## src/rtl/fetch_pkg.sv

```systemverilog
// Shared fetch-stage types and constants; decode also uses NOP_INSN.
package fetch_pkg;

  typedef enum logic [1:0] {
    RUN   = 2'd0,
    HOLD  = 2'd1,
    FAULT = 2'd2
  } fetch_state_t;

  localparam logic [31:0] NOP_INSN         = 32'h0000_0013;
  localparam logic [31:0] DEFAULT_RESET_PC = 32'h0100_0000;
  localparam logic [31:0] DEFAULT_MEM_BASE = 32'h0100_0000;

endpackage

```

## src/rtl/fetch_unit.sv

```systemverilog
// Instruction-fetch stage: owns the PC, reads imemory, pairs each word with its PC
// and hands {pc, insn} to decode under a valid/stall handshake.
//
// state | meaning
// RUN   | streaming; f_insn comes straight from imem_data_out
// HOLD  | decode stalled; f_insn replayed from hold_q
// FAULT | illegal fetch address on f_pc; NOP presented until a redirect
module fetch_unit
  import fetch_pkg::*;
#(
  parameter logic [31:0] RESET_PC  = DEFAULT_RESET_PC,
  parameter logic [31:0] MEM_BASE  = DEFAULT_MEM_BASE,
  parameter int unsigned MEM_BYTES = 1048576
) (
  input  logic        clock,
  input  logic        reset_n,
  input  logic        stall,
  input  logic        redirect_valid,
  input  logic [31:0] redirect_target,
  output logic [31:0] imem_address,
  output logic        imem_read_write,
  output logic [31:0] imem_data_in,
  input  logic [31:0] imem_data_out,
  output logic        f_valid,
  output logic [31:0] f_pc,
  output logic [31:0] f_insn,
  output logic        f_fault
);

  fetch_state_t state_q, state_d;
  logic [31:0]  pc_q, pc_d;
  logic [31:0]  rsp_pc_q, rsp_pc_d;
  logic         rsp_valid_q, rsp_valid_d;
  logic [31:0]  hold_q, hold_d;
  logic         advance;

  // 33-bit bounds so MEM_BASE + MEM_BYTES cannot wrap
  function automatic logic addr_legal(input logic [31:0] addr);
    logic [32:0] lo;
    logic [32:0] hi;
    lo = {1'b0, MEM_BASE};
    hi = {1'b0, MEM_BASE} + 33'(MEM_BYTES) - 33'd4;
    return (addr[1:0] == 2'b00) && ({1'b0, addr} >= lo) && ({1'b0, addr} <= hi);
  endfunction

  assign imem_address    = pc_q;
  assign imem_read_write = 1'b0;
  assign imem_data_in    = 32'h0;

  always_ff @(posedge clock or negedge reset_n) begin
    if (!reset_n) begin
      state_q     <= RUN;
      pc_q        <= RESET_PC;
      rsp_pc_q    <= RESET_PC;
      rsp_valid_q <= 1'b0;
      hold_q      <= 32'h0;
    end else begin
      state_q     <= state_d;
      pc_q        <= pc_d;
      rsp_pc_q    <= rsp_pc_d;
      rsp_valid_q <= rsp_valid_d;
      hold_q      <= hold_d;
    end
  end

  always_comb begin
    state_d     = state_q;
    pc_d        = pc_q;
    rsp_pc_d    = rsp_pc_q;
    rsp_valid_d = rsp_valid_q;
    hold_d      = hold_q;
    advance     = 1'b0;
    f_valid     = rsp_valid_q;
    f_pc        = rsp_pc_q;
    f_insn      = imem_data_out;
    f_fault     = 1'b0;

    case (state_q)
      RUN: begin
        if (stall && rsp_valid_q) begin
          hold_d  = imem_data_out;
          state_d = HOLD;
        end else begin
          advance = 1'b1;
        end
      end
      HOLD: begin
        f_valid = 1'b1;
        f_insn  = hold_q;
        advance = !stall;
      end
      FAULT: begin
        f_valid = 1'b1;
        f_fault = 1'b1;
        f_insn  = NOP_INSN;
      end
      default: state_d = RUN;
    endcase

    // memory keeps re-reading pc_q while held, so advancing here stays aligned
    if (advance) begin
      rsp_pc_d    = pc_q;
      rsp_valid_d = 1'b1;
      if (addr_legal(pc_q)) begin
        pc_d    = pc_q + 32'd4;
        state_d = RUN;
      end else begin
        state_d = FAULT;
      end
    end

    if (redirect_valid) begin
      pc_d        = redirect_target;
      rsp_valid_d = 1'b0;
      state_d     = RUN;
    end
  end

endmodule

```

## config.mk

```make
export PLATFORM = ihp-sg13g2
export DESIGN_NAME = fetch_unit
export DESIGN_NICKNAME = d
export VERILOG_FILES = /design/src/rtl/fetch_pkg.sv /design/src/rtl/fetch_unit.sv
export SDC_FILE = /design/constraint.sdc
export NUM_CORES = 1
export LEC_CHECK = 0
export ABC_CLOCK_PERIOD_IN_PS = 3500
export BUFFER_PORTS_ARGS = -buffer_cell sg13g2_buf_2
export CAP_MARGIN = 20
export CORE_MARGIN = 22
export CORE_UTILIZATION = 40
export DETAILED_ROUTE_END_ITERATION = 8
export PLACE_DENSITY = 0.68
export RECOVER_POWER = 100
export SLEW_MARGIN = 30
export SYNTH_ARGS = -nofsm -noshare
export SYNTH_HDL_FRONTEND = slang
export SYNTH_SLANG_ARGS = --single-unit
```

## constraint.sdc

```tcl
create_clock -name clock -period 3.5 [get_ports clock]
set_input_delay 0 -clock clock [delete_from_list [all_inputs] [get_ports clock]]
set_output_delay 0 -clock clock [all_outputs]
set_load 0.01 [all_outputs]
```

==> results of run 1 <==
-- logic make-up after synthesis --
logic type                share of synthesized area (%)
AOI/OAI and AO/OA                                  7.23
and+or+nand+nor                                    8.68
other                                            0.0799
xor gates and xnor gates                           2.87
buffers and inverters                              8.20
muxes                                              19.6
DFF                                                53.4
-- worst min-delay path by stage --
stage                        startpoint          endpoint  slack [ns]  depth (start not counted)
floorplan           redirect_target[24]  imem_address[24]        0.08                          1
global placement    redirect_target[24]  imem_address[24]        0.14                          2
detailed placement  redirect_target[24]  imem_address[24]        0.14                          2
CTS                 redirect_target[24]  imem_address[24]        0.19                          3
global route        redirect_target[24]  imem_address[24]        0.20                          3
finish              redirect_target[24]  imem_address[24]        0.22                          3
-- state kept, by name, indices dropped and copies added, names as in the netlist --
signal,cells
rsp_valid_q,1
imem_address,32
f_pc,32
state_q,2
hold_q,32
-- routing by layer --
metal	part of all wire [%]	wire length [um]
Metal5	0	0
Metal4	0.44	94
Metal3	47	10100
Metal2	52	11200
-- power groups by stage --
stage	Clock (mW)	Sequential, mW	Combinational [mW]
final	1.05	1.91	0.571
after CTS	1.06	1.91	0.611
after global routing	1.11	1.93	0.630
after floorplan	0	1.92	0.320
after detailed placement	0	1.92	0.558
after global placement	0	1.92	0.551
-- Yosys cell counts, drive strengths merged --
library cell	instances
dfrbpq	99
mux2	98
buf	64
inv	43
a22oi	33
nand2	30
o21ai	27
xnor2	17
nor4	14
nor2	7
nor3	7
a21oi	6
nand3	5
nor2b	5
nand4	4
and4	2
and2	1
nand2b	1
or4	1
tielo	1
xor2	1
-- area by class of cell --
| class | instances | area [sq um] |
|---|---|---|
| Timing Repair Buffer | 289 | 2850 |
| Inverter | 43 | 234 |
| Fill cell | 1189 | 9780 |
| Multi-Input combinational cell | 259 | 3380 |
| Clock buffer | 17 | 749 |
| Tie cell | 33 | 240 |
| Sequential cell | 99 | 4850 |
| Clock inverter | 13 | 70.8 |
-- what timing repair did --
item	in CTS	in global routing
hold buffers	70	0
endpoints found under the setup margin	0	0
hold endpoints to repair	70	0
-- through the flow --
stage / utilization (%) / setup slack [ns] / power (mW) / area [sq um] / hold WS [ns]
2_1_floorplan: - / 2.33 / 2.24 / 9320 / 0.0765
3_3_place_gp: 48.3 / 1.84 / 2.47 / 10700 / 0.141
3_5_place_dp: 48.3 / 1.83 / 2.48 / 10700 / 0.145
4_1_cts: 57.2 / 1.73 / 3.59 / 12700 / 0.193
5_1_grt: 55.9 / 1.57 / 3.67 / 12400 / 0.197
6_report: 55.9 / 1.73 / 3.53 / 12400 / 0.222
-- worst reg2reg max path, stage by stage (launching register included) --
cell	delay, ns
sg13g2_dfrbpq_1	0.19
sg13g2_nor4_1	0.21
sg13g2_nand4_1	0.41
sg13g2_nor4_1	0.25
sg13g2_xnor2_1	0.14
sg13g2_o21ai_1	0.07
sg13g2_dlygate4sd3_1	0.38
==> impl_metrics.json, run 1 <==
{
  "pwr-share-comb_pct": 16.2,
  "grt_util_metal2_pct": 18.2,
  "maxSlewHeadroom_pct": 83.6,
  "wl_per_cell_um": 28.4,
  "critPathTopFamily": "simple AND/OR/NAND/NOR gates",
  "net_switching_fraction_of_the_power_pct": 19.7,
  "clk_pin_slew_ns": 0.03,
  "cp_cell_sequence": "nor4_1 > nand4_1 > nor4_1 > xnor2_1 > o21ai_1 > dlygate4sd3_1",
  "run_status": "finished, violations left",
  "share_of_cells_above_drive_strength_1_pct": 10.9,
  "clock-root-buffer": "sg13g2_buf_8",
  "grtUsagemetal4_pct": 0.0349,
  "gp_congestion": 0.616,
  "ys_seq_area_share_pct": 53.4,
  "globalRoute.totalOverflow": 0,
  "least_margin_pin_slew_ns": 0.410,
  "switchingPower_mw": 0.696,
  "insertedDiodeCount": 0,
  "cts.repair_timing.setup_buffer_count": 0,
  "vias": 4079,
  "fp.dieArea_sq_um": 37900,
  "die-height_um": 195,
  "cts_made_buffers": 17,
  "worst_path_largest_cell_delay_ns": 0.41,
  "setup_repair_after_global_routing_missed_its_margin": "false",
  "placementRows": 39,
  "hold_class": "in2reg",
  "yosys_warns": 1,
  "yosys.area.top_type": "sg13g2_dfrbpq_1",
  "initial_utilization_pct": 41.0,
  "die_width_um": 195,
  "max_cap_viol_count": 0,
  "grt_start_max_net_pins": 17,
  "r2r-end": "imem_address[11]",
  "clockBufferDepth": 2,
  "drt_pass1_iterations": 4,
  "synth_seq_cells": 99,
  "place_inst": 653,
  "cp_common_cell": "sg13g2_nor4_1",
  "antenna_found_initial": 0,
  "pins_over_their_fanout_limit": 1,
  "mostFrequentLayoutCells": "154 x sg13g2_buf_1, 99 x sg13g2_dfrbpq_1, 98 x sg13g2_mux2_1",
  "drc": 0,
  "report.final.setup_viol": 0,
  "post-dp-hpwl_um": 16600,
  "area_of_the_mapped_netlist_sq_um": 9090,
  "timing.final.crit_period_ns": 1.77,
  "area_growth_syn_to_layout_pct": 36.1,
  "grt_pass1_wl_um": 32700,
  "cellInternalPower_mw": 2.83,
  "final_max_slew_viol_count": 0,
  "worst_r2r_startpoint": "imem_address[22]",
  "synth_top_area_share_pct": 53.4,
  "crit_type": "reg2reg",
  "grt_pass1_vias": 4552,
  "data_arrival_time_of_the_critical_path_ns": 1.94,
  "clkLatencyLatePin_ns": 0.29,
  "pwr-share-seq_pct": 54.2,
  "clock_power_share_pct": 29.6,
  "critPathCaptureType": "flop",
  "critPathBufInv": 1,
  "grt_most_used_layer": "Metal2",
  "final_common_cell": "sg13g2_buf_1",
  "cpMaxStageDelayCell": "sg13g2_nand4_1",
  "taps": 0,
  "critical_path_depth": 6,
  "vdd_ir_drop_max_v": 0.00557,
  "cts_repair_resize_count": 0,
  "pin_count": 199,
  "fin_tns_setup_ns": 0,
  "track_usage_pct": 7.55,
  "synth.avg_cell_area_sq_um": 19.5,
  "critPathLaunchType": "flop",
  "worst_clock_skew_ns": 0.00561,
  "dr.first_iter.drc_count": 115,
  "timing_hold_violations_final": 0,
  "power.leakage_nw": 704,
  "startpoint": "imem_address[22]",
  "synth.distinct_cells": 24,
  "antenna_left": 0,
  "synth.top_cells.by_area": "sg13g2_dfrbpq_1 53%, sg13g2_mux2_1 20%, sg13g2_a22oi_1 3.9%",
  "timing.critical_path.fanout_max": 7,
  "critPathCapture": "imem_address[11]",
  "nets": 810,
  "netlist_instances": 466,
  "std_cell_core_area_sq_um": 22100,
  "worstPathRequired_ns": 3.67,
  "layout_worst_path_cycle_share_pct": 50.6,
  "layout.cells.non_filler": 753,
  "r2r_cells": 6,
  "io_buffers": 165,
  "finalWirelength_um": 21400,
  "tritoncts": "built",
  "max_freq_mhz": 565,
  "register_to_register_path_setup_slack_ns": 1.73,
  "cts.sink_count": 99,
  "h-tree-depth": 4,
  "grt_util_metal3_pct": 12.6,
  "power_density_nw_per_um2": 285,
  "violated_checks": "fanout limit",
  "viasPerCell": 5.42
}
(Power assumes the default switching activity.)
==> inputs of run 2 (changes only) <==
--- a/config.mk
+++ b/config.mk
@@ -5,7 +5,7 @@
 export SDC_FILE = /design/constraint.sdc
 export NUM_CORES = 1
 export LEC_CHECK = 0
-export ABC_CLOCK_PERIOD_IN_PS = 3500
+export ABC_CLOCK_PERIOD_IN_PS = 1850
 export BUFFER_PORTS_ARGS = -buffer_cell sg13g2_buf_2
 export CAP_MARGIN = 20
 export CORE_MARGIN = 22
==> constraint.sdc (replaced) <==
create_clock -name clock -period 1.85 [get_ports clock]
set_input_delay 0 -clock clock [delete_from_list [all_inputs] [get_ports clock]]
set_output_delay 0 -clock clock [all_outputs]
set_load 0.01 [all_outputs]
==> run 2 against run 1 <==
Against the previous run:
- the run still ends with fanout limit unresolved
- worst hold slack got worse by 0.12 ns
- non-clock buffer count increased by 8
- critical path depth increased by 1
- sequential share of layout area decreased by 0.19 points
- largest cell class unchanged
- largest power group unchanged
- highest routed layer unchanged
==> impl_metrics.json, run 2 (synthesis gave the netlist of run 1 again) <==
{
  "maxSlewHeadroom_pct": 87.8,
  "worstPathRequired_ns": 1.85,
  "power_density_nw_per_um2": 536,
  "clock-root-buffer": "sg13g2_buf_8",
  "mostFrequentLayoutCells": "162 x sg13g2_buf_1, 99 x sg13g2_dfrbpq_1, 98 x sg13g2_mux2_1",
  "clockBufferDepth": 2,
  "antenna_found_initial": 0,
  "finalWirelength_um": 21800,
  "wl_per_cell_um": 28.6,
  "power.leakage_nw": 700,
  "layout.cells.non_filler": 761,
  "clk_pin_slew_ns": 0.03,
  "max_freq_mhz": 618,
  "placementRows": 39,
  "nets": 818,
  "std_cell_core_area_sq_um": 22100,
  "dr.first_iter.drc_count": 156,
  "layout_worst_path_cycle_share_pct": 87.4,
  "tritoncts": "built",
  "grt_start_max_net_pins": 17,
  "final_common_cell": "sg13g2_buf_1",
  "vias": 4176,
  "post-dp-hpwl_um": 16800,
  "fin_tns_setup_ns": 0,
  "gp_congestion": 0.611,
  "pin_count": 199,
  "initial_utilization_pct": 41.0,
  "p_total_mw": 6.67,
  "final_max_slew_viol_count": 0,
  "worst_path_largest_cell_delay_ns": 0.29,
  "cts_made_buffers": 17,
  "antenna_left": 0,
  "area_growth_syn_to_layout_pct": 36.8,
  "timing.final.crit_period_ns": 1.62,
  "taps": 0,
  "viasPerCell": 5.49,
  "worst_clock_skew_ns": 0.00593,
  "io_buffers": 165,
  "drt_pass1_iterations": 4,
  "cpMaxStageDelayCell": "sg13g2_nor2_1",
  "cp_common_cell": "sg13g2_buf_1",
  "register_to_register_path_setup_slack_ns": 0.24,
  "place_inst": 660,
  "post_detailed_placement_cell_area_sq_um": 10800,
  "data_arrival_time_of_the_critical_path_ns": 1.62,
  "h-tree-depth": 4,
  "critPathCaptureType": "output port",
  "setup_repair_after_global_routing_missed_its_margin": "false",
  "cts.sink_count": 99,
  "vdd_ir_drop_max_v": 0.00617,
  "die-height_um": 195,
  "share_of_cells_above_drive_strength_1_pct": 11.2,
  "crit_type": "reg2out",
  "max_cap_viol_count": 0,
  "violated_checks": "fanout limit",
  "clkLatencyLatePin_ns": 0.30,
  "die_width_um": 195,
  "grt_pass1_wl_um": 33500,
  "layout.core_utilization_pct": 56.1,
  "hold_class": "in2reg",
  "critPathBufInv": 5,
  "cp_cell_sequence": "buf_1 > nor2_1 > buf_1 > buf_1 > a22oi_1 > inv_1 > buf_1",
  "pins_over_their_fanout_limit": 1,
  "least_margin_pin_slew_ns": 0.307,
  "critPathLaunchType": "flop",
  "globalRoute.totalOverflow": 0,
  "drc": 0,
  "timing.critical_path.fanout_max": 8,
  "final_cell_area_sq_um": 12400,
  "run_status": "finished, violations left",
  "fp.dieArea_sq_um": 37900,
  "timing_hold_violations_final": 0,
  "critPathTopFamily": "buffers and inverters",
  "grt_pass1_vias": 4601,
  "insertedDiodeCount": 0,
  "report.final.setup_viol": 0,
  "track_usage_pct": 7.78
}
[run 2: layout make-up]
cell class | count | area (sq um)
repair buffers | 297 | 2900
fillers | 1190 | 9720
clock buffers | 17 | 749
flip-flops and latches | 99 | 4850
inverters | 43 | 234
tie cells | 33 | 240
clock inverters | 13 | 70.8
multi-input cells | 259 | 3390
[run 2: stage by stage]
step | hold WS [ns] | worst slack [ns]
2_1_floorplan | 0.0765 | 0.676
3_3_place_gp | 0.140 | 0.343
3_5_place_dp | 0.153 | 0.246
4_1_cts | 0.0536 | 0.0190
5_1_grt | 0.125 | 0.0404
6_report | 0.107 | 0.232
[run 2: layer usage]
| layer | routed length (um) | vias up | track usage, % |
|---|---|---|---|
| Metal1 | - | 2205 | - |
| Metal2 | 11300 | 1917 | 18.8 |
| Metal3 | 10300 | 54 | 12.9 |
| Metal4 | 231 | 0 | 0.0813 |
| Metal5 | 0 | - | 0 |
[run 2: worst reg2reg max path, delay by kind of cell, from the launching register on]
kind | cells | stage delay, ns
compound gates | 1 | 0.17
xor+xnor | 1 | 0.15
simple gates | 2 | 0.48
flops | 1 | 0.19
mux | 1 | 0.12
buf+inv | 1 | 0.37
[run 2: path summary, 6_finish.rpt]
kind	start	to	depth (start not counted)
min in group asynchronous	reset_n	f_pc[2]	2
worst min register to register	f_pc[12]	f_pc[12]	2
max in group asynchronous	reset_n	hold_q[21]	5
worst max register to register	state_q[0]	imem_address[8]	6
worst max-delay path	state_q[0]	f_insn[10]	7
worst min-delay path	redirect_valid	rsp_valid_q	3
[run 2: repair_timing]
action | in CTS | in global routing
resized for setup | 0 | 0
endpoints found under the hold margin | 67 | 0
hold buffers | 68 | 0
setup buffers | 0 | 3
setup endpoints to repair | 0 | 1
[run 2: where the power goes]
| part | switching (mW) | internal, mW | total [mW] |
|---|---|---|---|
| combinational | 0.490 | 0.601 | 1.09 |
| sequential | 0.179 | 3.44 | 3.62 |
| clock | 0.645 | 1.32 | 1.96 |
